[src/rtl/pq_issue_ctrl.sv]
// Issue controller in front of the register_tree priority queue: paces enqueue/dequeue/replace
// requests into single-cycle tree strobes, tracks occupancy and returns removed root values.
module pq_issue_ctrl #(
    parameter int unsigned QUEUE_SIZE = 16,
    parameter int unsigned DATA_WIDTH = 16,
    parameter int unsigned ENQ_GAP    = $clog2(QUEUE_SIZE) + 3,
    parameter int unsigned DEQ_GAP    = 3
) (
    input  logic                          CLK,
    input  logic                          RST,
    input  logic                          s_valid,
    output logic                          s_ready,
    input  logic [1:0]                    s_op,
    input  logic [DATA_WIDTH-1:0]         s_data,
    output logic                          m_valid,
    input  logic                          m_ready,
    output logic [DATA_WIDTH-1:0]         m_data,
    output logic                          pq_wrt,
    output logic                          pq_read,
    output logic [DATA_WIDTH-1:0]         pq_data,
    input  logic                          pq_full,
    input  logic                          pq_empty,
    input  logic [DATA_WIDTH-1:0]         pq_root,
    output logic [$clog2(QUEUE_SIZE):0]   o_count,
    output logic                          o_err
);

    localparam int unsigned CW     = $clog2(QUEUE_SIZE) + 1;
    localparam int unsigned MAXGAP = (ENQ_GAP > DEQ_GAP) ? ENQ_GAP : DEQ_GAP;
    localparam int unsigned GW     = (MAXGAP > 2) ? $clog2(MAXGAP) : 1;
    localparam logic [1:0]  OP_ENQ = 2'b00;
    localparam logic [1:0]  OP_DEQ = 2'b01;
    localparam logic [1:0]  OP_REP = 2'b10;
    localparam logic [CW-1:0] FULL_CNT = CW'(QUEUE_SIZE);

    typedef enum logic [1:0] {S_IDLE, S_ISSUE, S_WAIT} state_t;

    state_t                r_state, w_state_nxt;
    logic [GW-1:0]         r_cnt, w_cnt_nxt;
    logic                  r_is_enq, w_is_enq_nxt;
    logic                  r_s_ready, w_s_ready_nxt;
    logic                  r_pq_wrt, w_pq_wrt_nxt;
    logic                  r_pq_read, w_pq_read_nxt;
    logic [DATA_WIDTH-1:0] r_pq_data, w_pq_data_nxt;
    logic                  r_m_valid, w_m_valid_nxt;
    logic [DATA_WIDTH-1:0] r_m_data, w_m_data_nxt;
    logic [CW-1:0]         r_count, w_count_nxt;
    logic                  r_err, w_err_nxt;
    logic                  w_accept, w_enq_ok, w_deq_ok;

    // Tracked count is authoritative; the tree flags only add a second veto.
    assign w_accept = s_valid && r_s_ready;
    assign w_enq_ok = (r_count != FULL_CNT) && !pq_full;
    assign w_deq_ok = (r_count != '0) && !pq_empty;

    always_comb begin
        w_state_nxt   = r_state;
        w_cnt_nxt     = r_cnt;
        w_is_enq_nxt  = r_is_enq;
        w_pq_wrt_nxt  = 1'b0;
        w_pq_read_nxt = 1'b0;
        w_pq_data_nxt = r_pq_data;
        w_m_valid_nxt = r_m_valid && !m_ready;
        w_m_data_nxt  = r_m_data;
        w_count_nxt   = r_count;
        w_err_nxt     = 1'b0;
        case (r_state)
            S_IDLE: begin
                if (w_accept) begin
                    if (s_op == OP_ENQ && w_enq_ok) begin
                        w_state_nxt   = S_ISSUE;
                        w_is_enq_nxt  = 1'b1;
                        w_pq_wrt_nxt  = 1'b1;
                        w_pq_data_nxt = s_data;
                        w_count_nxt   = r_count + CW'(1);
                    end else if ((s_op == OP_DEQ || s_op == OP_REP) && w_deq_ok) begin
                        w_state_nxt   = S_ISSUE;
                        w_is_enq_nxt  = 1'b0;
                        w_pq_read_nxt = 1'b1;
                        w_m_valid_nxt = 1'b1;
                        w_m_data_nxt  = pq_root;
                        if (s_op == OP_REP) begin
                            w_pq_wrt_nxt  = 1'b1;
                            w_pq_data_nxt = s_data;
                        end else begin
                            w_count_nxt = r_count - CW'(1);
                        end
                    end else begin
                        w_err_nxt = 1'b1;
                    end
                end
            end
            S_ISSUE: begin
                // Counter holds gap-1 so WAIT lasts exactly gap cycles.
                if ((r_is_enq ? ENQ_GAP : DEQ_GAP) == 0) begin
                    w_state_nxt = S_IDLE;
                end else begin
                    w_state_nxt = S_WAIT;
                    w_cnt_nxt   = r_is_enq ? GW'(ENQ_GAP - 1) : GW'(DEQ_GAP - 1);
                end
            end
            S_WAIT: begin
                if (r_cnt == '0) begin
                    w_state_nxt = S_IDLE;
                end else begin
                    w_cnt_nxt = r_cnt - GW'(1);
                end
            end
            default: w_state_nxt = S_IDLE;
        endcase
        w_s_ready_nxt = (w_state_nxt == S_IDLE) && !w_m_valid_nxt;
    end

    always_ff @(posedge CLK or posedge RST) begin
        if (RST) begin
            r_state   <= S_IDLE;
            r_cnt     <= '0;
            r_is_enq  <= 1'b0;
            r_s_ready <= 1'b0;
            r_pq_wrt  <= 1'b0;
            r_pq_read <= 1'b0;
            r_pq_data <= '0;
            r_m_valid <= 1'b0;
            r_m_data  <= '0;
            r_count   <= '0;
            r_err     <= 1'b0;
        end else begin
            r_state   <= w_state_nxt;
            r_cnt     <= w_cnt_nxt;
            r_is_enq  <= w_is_enq_nxt;
            r_s_ready <= w_s_ready_nxt;
            r_pq_wrt  <= w_pq_wrt_nxt;
            r_pq_read <= w_pq_read_nxt;
            r_pq_data <= w_pq_data_nxt;
            r_m_valid <= w_m_valid_nxt;
            r_m_data  <= w_m_data_nxt;
            r_count   <= w_count_nxt;
            r_err     <= w_err_nxt;
        end
    end

    assign s_ready = r_s_ready;
    assign pq_wrt  = r_pq_wrt;
    assign pq_read = r_pq_read;
    assign pq_data = r_pq_data;
    assign m_valid = r_m_valid;
    assign m_data  = r_m_data;
    assign o_count = r_count;
    assign o_err   = r_err;

endmodule

[config.mk]
export PLATFORM = ihp-sg13g2
export DESIGN_NAME = pq_issue_ctrl
export DESIGN_NICKNAME = d
export VERILOG_FILES = /design/src/rtl/pq_issue_ctrl.sv
export SDC_FILE = /design/constraint.sdc
export NUM_CORES = 1
export LEC_CHECK = 0
export BUFFER_PORTS_ARGS = -buffer_cell sg13g2_buf_1
export CORE_MARGIN = 25
export CORE_UTILIZATION = 51
export DETAILED_ROUTE_END_ITERATION = 8
export HOLD_SLACK_MARGIN = 0.08
export PLACE_DENSITY_LB_ADDON = 0.08
export SLEW_MARGIN = 20
export SYNTH_ARGS = -nofsm -noshare
export SYNTH_HDL_FRONTEND = slang
export SYNTH_SLANG_ARGS = --single-unit
[constraint.sdc]
create_clock -name CLK -period 1.6 [get_ports CLK]
set_input_delay 0.16 -clock CLK [delete_from_list [all_inputs] [get_ports CLK]]
set_output_delay 0.16 -clock CLK [all_outputs]
set_load 0.02 [all_outputs]
==> out/summary.md, run 1 <==
The run finished with clean final reports. During placement, the flow inserted port buffers numbering 81. The tools report the overall track demand over capacity in global routing as 0.0587. 0 antenna diodes ended up in the layout. The logs give 0.834 for the worst slew margin relative to its limit and 0 for the number of antenna violations at the first check in global routing.

The via count of the first global-routing pass is 1802. CTS saw 48 sinks. After filler insertion, the fill cell instance count of the layout stands at 400. The logs give 0.23 ns for the worst-skew pair later-pin latency and 0 for the final number of max-transition violations.

Number of design-rule violations left by the first detailed-router iteration: 132. Of all cell types, the one taking the most synthesized area is dfrbpq_1. The number of I/O pins came out at 82. Summing all non-filler instances in the final layout gives an area of 0.00477 mm2.

The data arrival at the endpoint of the critical path was 1.46 ns; the minimum period implied by the final worst setup slack was 1.35 ns. The most common cell after layout, fill and taps aside is buf_1. The final wirelength is 8190 um. The data required time of the critical path is 1.70 ns.

Leftover overflow at the end of global routing: 0. At the pin with the least slew margin, the transition time is 0.416 ns. Total vias in the final route: 1661. The worst-case vdd ir drop came out at 4.84 mV.

First-pass GRT wire length: 12500 um. The maximum number of pins on one net before global-route repair is 9. After global routing, the most crowded layer is Metal2.

In the routed design, unresolved DRC markers number 0. The tap cell count was 0; the final weighted congestion of routability-driven global placement was 0.567. The most used flip-flop cell after synthesis is dfrbpq_1. The run gives 3 as the H-tree level count. The share of synthesized area occupied by flip-flops and latches came out at 0.580. Relative to the synthesized area, the layout overhead comes to 17.6%. Summed over all cells, the static leakage comes to 205 nW. Type of the worst min-delay path: in -> reg. After detailed placement, the total cell area comes to 0.00464 mm2. The net count of the finished layout was 330; the maximum count of clock buffers along a single path was 2. The logs give 0 for the post-CTS setup repair buffer count and 1 for the count of synthesis-stage warnings from yosys. The first detailed-routing pass ran for 4 iterations. Setup repair after global routing left no endpoint under its margin. After floorplanning, the core was sized to cover 0.00768 mm2.

Counting the buffers created by CTS gives 9. The share of cells above drive strength 1 is 0.0799. Final-report setup violation count: 0. Based on the critical path, the design can be clocked at up to 0.740 GHz.

In this run, post-CTS repair resized a total of 0 instances. Dividing the detail-routed wire length by the instance count gives 28.4 um. The average vias per placed instance is 5.77.

The run gives 0 as the number of routed nets with antenna violations. The peak fanout along the critical path is 7, and the mean instance size in the synthesized netlist is 22.2 um2. The count of final hold-check violations was 0. The total die area is 0.0194 mm2, and the count of different cell masters after synthesis is 33.

From bottom edge to top edge, the die measures 139 um. The total half-perimeter wirelength after legalization and detailed placement was 6740 um. The die is 139 um wide. TritonCTS built the clock tree.

The initial cell density of the core was 0.528; the fraction of synthesized cell area taken by the top area cell type was 0.580. Between clock sinks in the finished design, the worst skew comes to 0.0114 ns. The run gives 0.0997 as the Metal3 capacity usage during global routing. Critical path start-end classification: reg -> reg.

Power per unit of standard cell area: 849 mW/mm2. The aggregate negative setup slack was 0 ns. Leaving out fill and tap cells, the most frequent cells in the layout are buf_1, dfrbpq_1, mux2_1, o21ai_1, nor2_1. Nature of the critical path endpoint: a register. The run gives 0 as the Metal4 global-route usage. The synthesized net count is 223. The clock edge transition at the registers on the reported setup and hold paths was 0.05 ns. After synthesis the netlist holds a flip-flop and latch count of 48. The tree is rooted in a buf_4. Hold repair after CTS inserted 0 buffers. The max-fanout violation count came out at 0. The number of core rows was 23.

Ranked by total cell area, the synthesized netlist is headed by dfrbpq_1, mux2_1, mux2_2. The cell area after synthesis is 0.00406 mm2. The kind of start point of the critical path is a register. The Metal2 track demand over resource in global routing was 0.139. The cell count after synthesis came out at 183. The post-route fraction of the period consumed by the critical path was 0.844. For the number of max-cap violations, the log shows 0.
==> cells in the mapped netlist, types with 5 or more instances <==
library cell and n:
mux2_1 26, nor3_1 5, nor2_1 12, o21ai_1 12, inv_1 9, nand2_1 6, nand4_1 7, mux2_2 7
dfrbpq_1 48
==> sequential cells by signal (all words and copies together) (netlist names) <==
| signal | count |
|---|---|
| o_count | 5 |
| m_valid | 1 |
| o_err | 1 |
| pq_wrt | 1 |
| s_ready | 1 |
| pq_data | 16 |
| r_state | 2 |
| pq_read | 1 |
| r_is_enq | 1 |
| r_cnt | 3 |
| m_data | 16 |
==> critical path: stages, from the launching register on <==
cell,delay (ns)
dfrbpq_1,0.21
buf_1,0.17
nor4_2,0.07
a221oi_1,0.24
nand2_2,0.15
buf_1,0.20
mux2_2,0.19
==> where the power goes <==
part	switching [mW]	internal (mW)
registers	0.170	2.30
clock network	0.247	0.207
logic	0.640	0.487
total	1.06	2.99
==> cell families after synthesis <==
family | Yosys count | share of synthesized area
buffers and inverters | 16 | 0.0550
muxes | 33 | 0.151
AOI/OAI and AO/OA | 26 | 0.0675
DFF | 48 | 0.580
xor gates and xnor gates | 2 | 0.00716
and+or+nand+nor | 58 | 0.140
==> final timing paths <==
kind	slack (ns)	endpoint	cells past startpoint	startpoint
max	0.25	m_data[8]	6	o_count[3]
min	0.12	pq_data[10]	2	s_data[10]
max reg2reg	0.25	m_data[8]	6	o_count[3]
min reg2reg	0.32	r_cnt[0]	2	r_cnt[0]
max in group asynchronous	0.88	pq_data[7]	4	RST
min in group asynchronous	0.23	m_data[14]	2	RST
==> area by class of cell <==
type	instances	area (um2)	share of cell area
Inverter	9	49.0	0.0103
Timing Repair Buffer	103	757	0.159
Sequential cell	48	2350	0.493
Multi-Input combinational cell	119	1480	0.311
Clock buffer	9	131	0.0274
==> per-layer routing <==
metal   wire (um)  part of all wire  up-vias
Metal1          -                 -      905
Metal5          0                 0        -
Metal4        120             0.015        0
Metal2       4190              0.51      733
Metal3       3880              0.47       23
==> through the flow <==
stage	hold slack, ns	power (mW)	util	instances	setup WS (ns)
final	0.119	4.05	0.621	288	0.249
after global routing	0.0979	4.27	0.621	288	0.0998
after CTS	0.105	4.10	0.621	288	0.229
after detailed placement	0.300	3.64	0.604	279	0.121
after global placement	0.305	3.63	0.604	279	0.169
after floorplan	0.278	3.23	-	183	0.346
(Power assumes the default switching activity.)
==> inputs of run 2 (changes only) <==
--- a/config.mk
+++ b/config.mk
@@ -5,9 +5,10 @@
 export SDC_FILE = /design/constraint.sdc
 export NUM_CORES = 1
 export LEC_CHECK = 0
+export ABC_AREA = 1
 export BUFFER_PORTS_ARGS = -buffer_cell sg13g2_buf_1
 export CORE_MARGIN = 25
-export CORE_UTILIZATION = 51
+export CORE_UTILIZATION = 50
 export DETAILED_ROUTE_END_ITERATION = 8
 export HOLD_SLACK_MARGIN = 0.08
 export PLACE_DENSITY_LB_ADDON = 0.08
==> constraint.sdc (replaced) <==
create_clock -name CLK -period 1.3 [get_ports CLK]
set_input_delay 0.13 -clock CLK [delete_from_list [all_inputs] [get_ports CLK]]
set_output_delay 0.13 -clock CLK [all_outputs]
set_load 0.02 [all_outputs]
==> run 2 against run 1 <==
Compared with the run above: non-clock buffer count fell by 2; sequential power rose by 27%; combinational power rose by 27%; routed wire length fell by 14%; highest routed layer unchanged.
==> out/summary.md, run 2 <==
The share of cell area taken by muxes after synthesis came out at 0.158. Most common cell in the synthesized netlist: dfrbpq_1. By count the netlist is led by dfrbpq_1, mux2_1, nand2_1, inv_1, o21ai_1. TritonCTS built the clock tree. The number of antenna violations at the first check in global routing is 0, and the detailed-routed wire length on Metal4 is 27 um. The share of cells above drive strength 1 was 0.111; the maximum number of pins on one net before global-route repair was 9. Adding up every negative setup slack in the final design gives 0 ns. The number of max-cap violations came out at 0. The run gives 0.00374 mm2 as the cell area after synthesis. Most common cell after layout, fill and taps aside: buf_1. Critical path start-end classification: reg -> reg. The average vias per placed instance was 5.24; the width of the die was 136 um.

The flow ran to the end, and the final reports show no timing, DRC or antenna violations. The later pin in the worst-skew pair is clocked with a latency of 0.22 ns. The clock passes through at most 2 buffers. For the worst setup path, the data required time is 1.41 ns. During placement, the flow inserted port buffers numbering 81. The run gives 5870 um as the total half-perimeter wirelength after legalization and detailed placement. The area growth from synthesis to layout is 23.2%.

After detailed routing, the average wire length per cell comes to 25.9 um. Setup repair after global routing left no endpoint under its margin. The tools report the leftover overflow at the end of global routing as 0. After clock tree synthesis, the setup repair step added 0 buffers. The mean instance size in the synthesized netlist was 22.7 um2. The count of final hold-check violations was 0. In this run the worst hold path is classified as in -> reg. The design area is 0.00461 mm2, and the die span in y is 136 um. The tools report the number of placed cells counting well taps as 256.

For the number of remaining DRC errors, the log shows 0. After synthesis the netlist holds a flip-flop and latch count of 48. The number of I/O pins is 82, and the final wirelength is 7020 um. By area, the combinational part of the netlist is dominated by multiplexers. Leaving out fill and tap cells, the most frequent cells in the layout are buf_1, dfrbpq_1, mux2_1, nand2_1, inv_1. The clock net sink count came out at 48. The number of nets handed over by synthesis was 205. Clock skew on the completed layout was measured at 0.00393 ns.

Summed over all nets, wire length on Metal3 after detailed routing comes to 3350 um. The total placed instance area is 0.00437 mm2. The run gives 9 as the clock buffer count from CTS. The area fraction in and, or, nand and nor cells after synthesis was 0.119; the xor-xnor portion of the synthesized cell area was 0.0155.

The Metal2 wire length came out at 3650 um. The synthesized design spends more area on one cell type than any other, namely dfrbpq_1. Setup violations remaining at the end of the flow were counted as 0. The run gives 0 as the final number of max-transition violations. Clock tree synthesis selected as its root buffer the cell buf_4.

The power per unit of standard cell area was 1110 mW/mm2. The max-fanout violation count was 0. The highest routing layer actually used was Metal4. 0 antenna diodes ended up in the layout. Counting I/O delays and the setup requirement, the final critical path takes 1.19 ns. The count of different cell masters after synthesis was 24.

In this run the worst path has a maximum fanout of 7. The number of routed nets with antenna violations was 0; the total vias in the final route was 1420. The data arrival at the endpoint of the critical path is 1.30 ns, and the number of cells traversed by the worst register-to-register path is 9. The worst-case IR drop observed on VDD is 9.59 mV.

The initial cell density of the core came out at 0.523. The tools report the tap cell count as 0. In this run the worst setup path begins at o_count[2]. After floorplanning, the core was divided into 22 placement rows.

In this run the critical register-to-register path is captured at pq_data[12]. The tools report the core outline area as 0.00715 mm2. Sorting the synthesized cells by area gives the leading types as dfrbpq_1, mux2_1, nand2_1. At the end of the flow, the number of nets in the layout was 313.

In this run the static leakage power is 186 nW. The most used flip-flop cell after synthesis is dfrbpq_1. The run gives 0.0186 mm2 as the total die area. Via count of the first global-routing pass: 1636. The count of TritonRoute iterations in the first routing pass is 4.

The startpoint identified for the worst register-to-register timing path is o_count[2]. The H-tree was split into 3 levels. The nature of the critical path endpoint is a register.

The clock edge transition at the registers on the reported setup and hold paths was 0.04 ns; the compound-cell area share of the yosys netlist was 0.0291. The share of synthesized area occupied by flip-flops and latches was 0.629. The post-route fraction of the period consumed by the critical path works out to 0.916.

The number of design-rule violations left by the first detailed-router iteration came out at 56. The fraction of synthesized cell area taken by the top area cell type works out to 0.629. For the first-pass GRT wire length, the log shows 10400 um.

The timing endpoint of the critical path was pq_data[12]. The worst slew margin relative to its limit was 0.901; the number of instances in the synthesized netlist was 165. Across all register-to-register paths, the minimum setup slack is 0.11 ns.

Post-layout utilization of the core: 0.645. Kind of start point of the critical path: a register. The logs give 1 for the count of synthesis-stage warnings from yosys and 0.570 for the final weighted congestion of routability-driven global placement.

At the pin with the least slew margin, the transition time is 0.248 ns. The highest attainable clock frequency was 0.840 GHz; the overall track demand over capacity in global routing was 0.0527. The finished layout holds 271 standard cells, fillers aside.
run 2: area by class of cell:
cell class	instances	area, um2
inverters	15	87.1
fillers	360	2540
flip-flops and latches	48	2350
repair buffers	101	836
clock buffers	9	131
multi-input cells	98	1200
run 2: cells by family (layout without fill, tap and decap cells):
group,Yosys count,after routing
simple gates,50,50
flops,48,48
mux,32,32
buf+inv,19,125
compound gates,12,12
xor+xnor,4,4
run 2: worst min-delay path by stage:
stage               startpoint           to  cells after the start
floorplan           pq_root[0]    m_data[0]                      1
global placement      r_cnt[1]     r_cnt[1]                      2
detailed placement    r_cnt[1]     r_cnt[1]                      2
CTS                  s_data[0]   pq_data[0]                      2
global route        s_data[11]  pq_data[11]                      2
finish               s_data[5]   pq_data[5]                      2
run 2: timing repair:
action | 4_1_cts | 5_1_grt
resized for setup | 0 | 2
hold buffers | 0 | 6
setup endpoints to repair | 0 | 13
hold endpoints to repair | 0 | 6
run 2: layer usage:
metal	up-vias	track usage
Metal3	12	0.0926
Metal1	797	-
Metal2	611	0.121
Metal5	-	0
Metal4	0	0
run 2: worst max-delay path, stage by stage, from the launching register on:
cell and delay [ns]:
dfrbpq_1 0.23, nor2_2 0.07, nand2_1 0.08, o21ai_1 0.14, nand2_2 0.08, nand2_2 0.06, inv_4 0.03, nand2_2 0.06
buf_4 0.14, mux2_2 0.18
run 2: where the power goes:
| group | total (mW) | internal (mW) | switching (mW) |
|---|---|---|---|
| sequential | 3.13 | 2.90 | 0.229 |
| clock | 0.546 | 0.254 | 0.291 |
| combinational | 1.43 | 0.628 | 0.801 |
run 2: metrics by stage:
stage | hold WS (ns) | total power, mW | setup slack (ns)
global placement | 0.285 | 4.59 | 0.0949
global route | 0.0805 | 5.38 | 0.00316
detailed placement | 0.287 | 4.61 | 0.0858
CTS | 0.0837 | 5.15 | 0.0791
floorplan | 0.259 | 4.08 | 0.123
finish | 0.0913 | 5.11 | 0.110
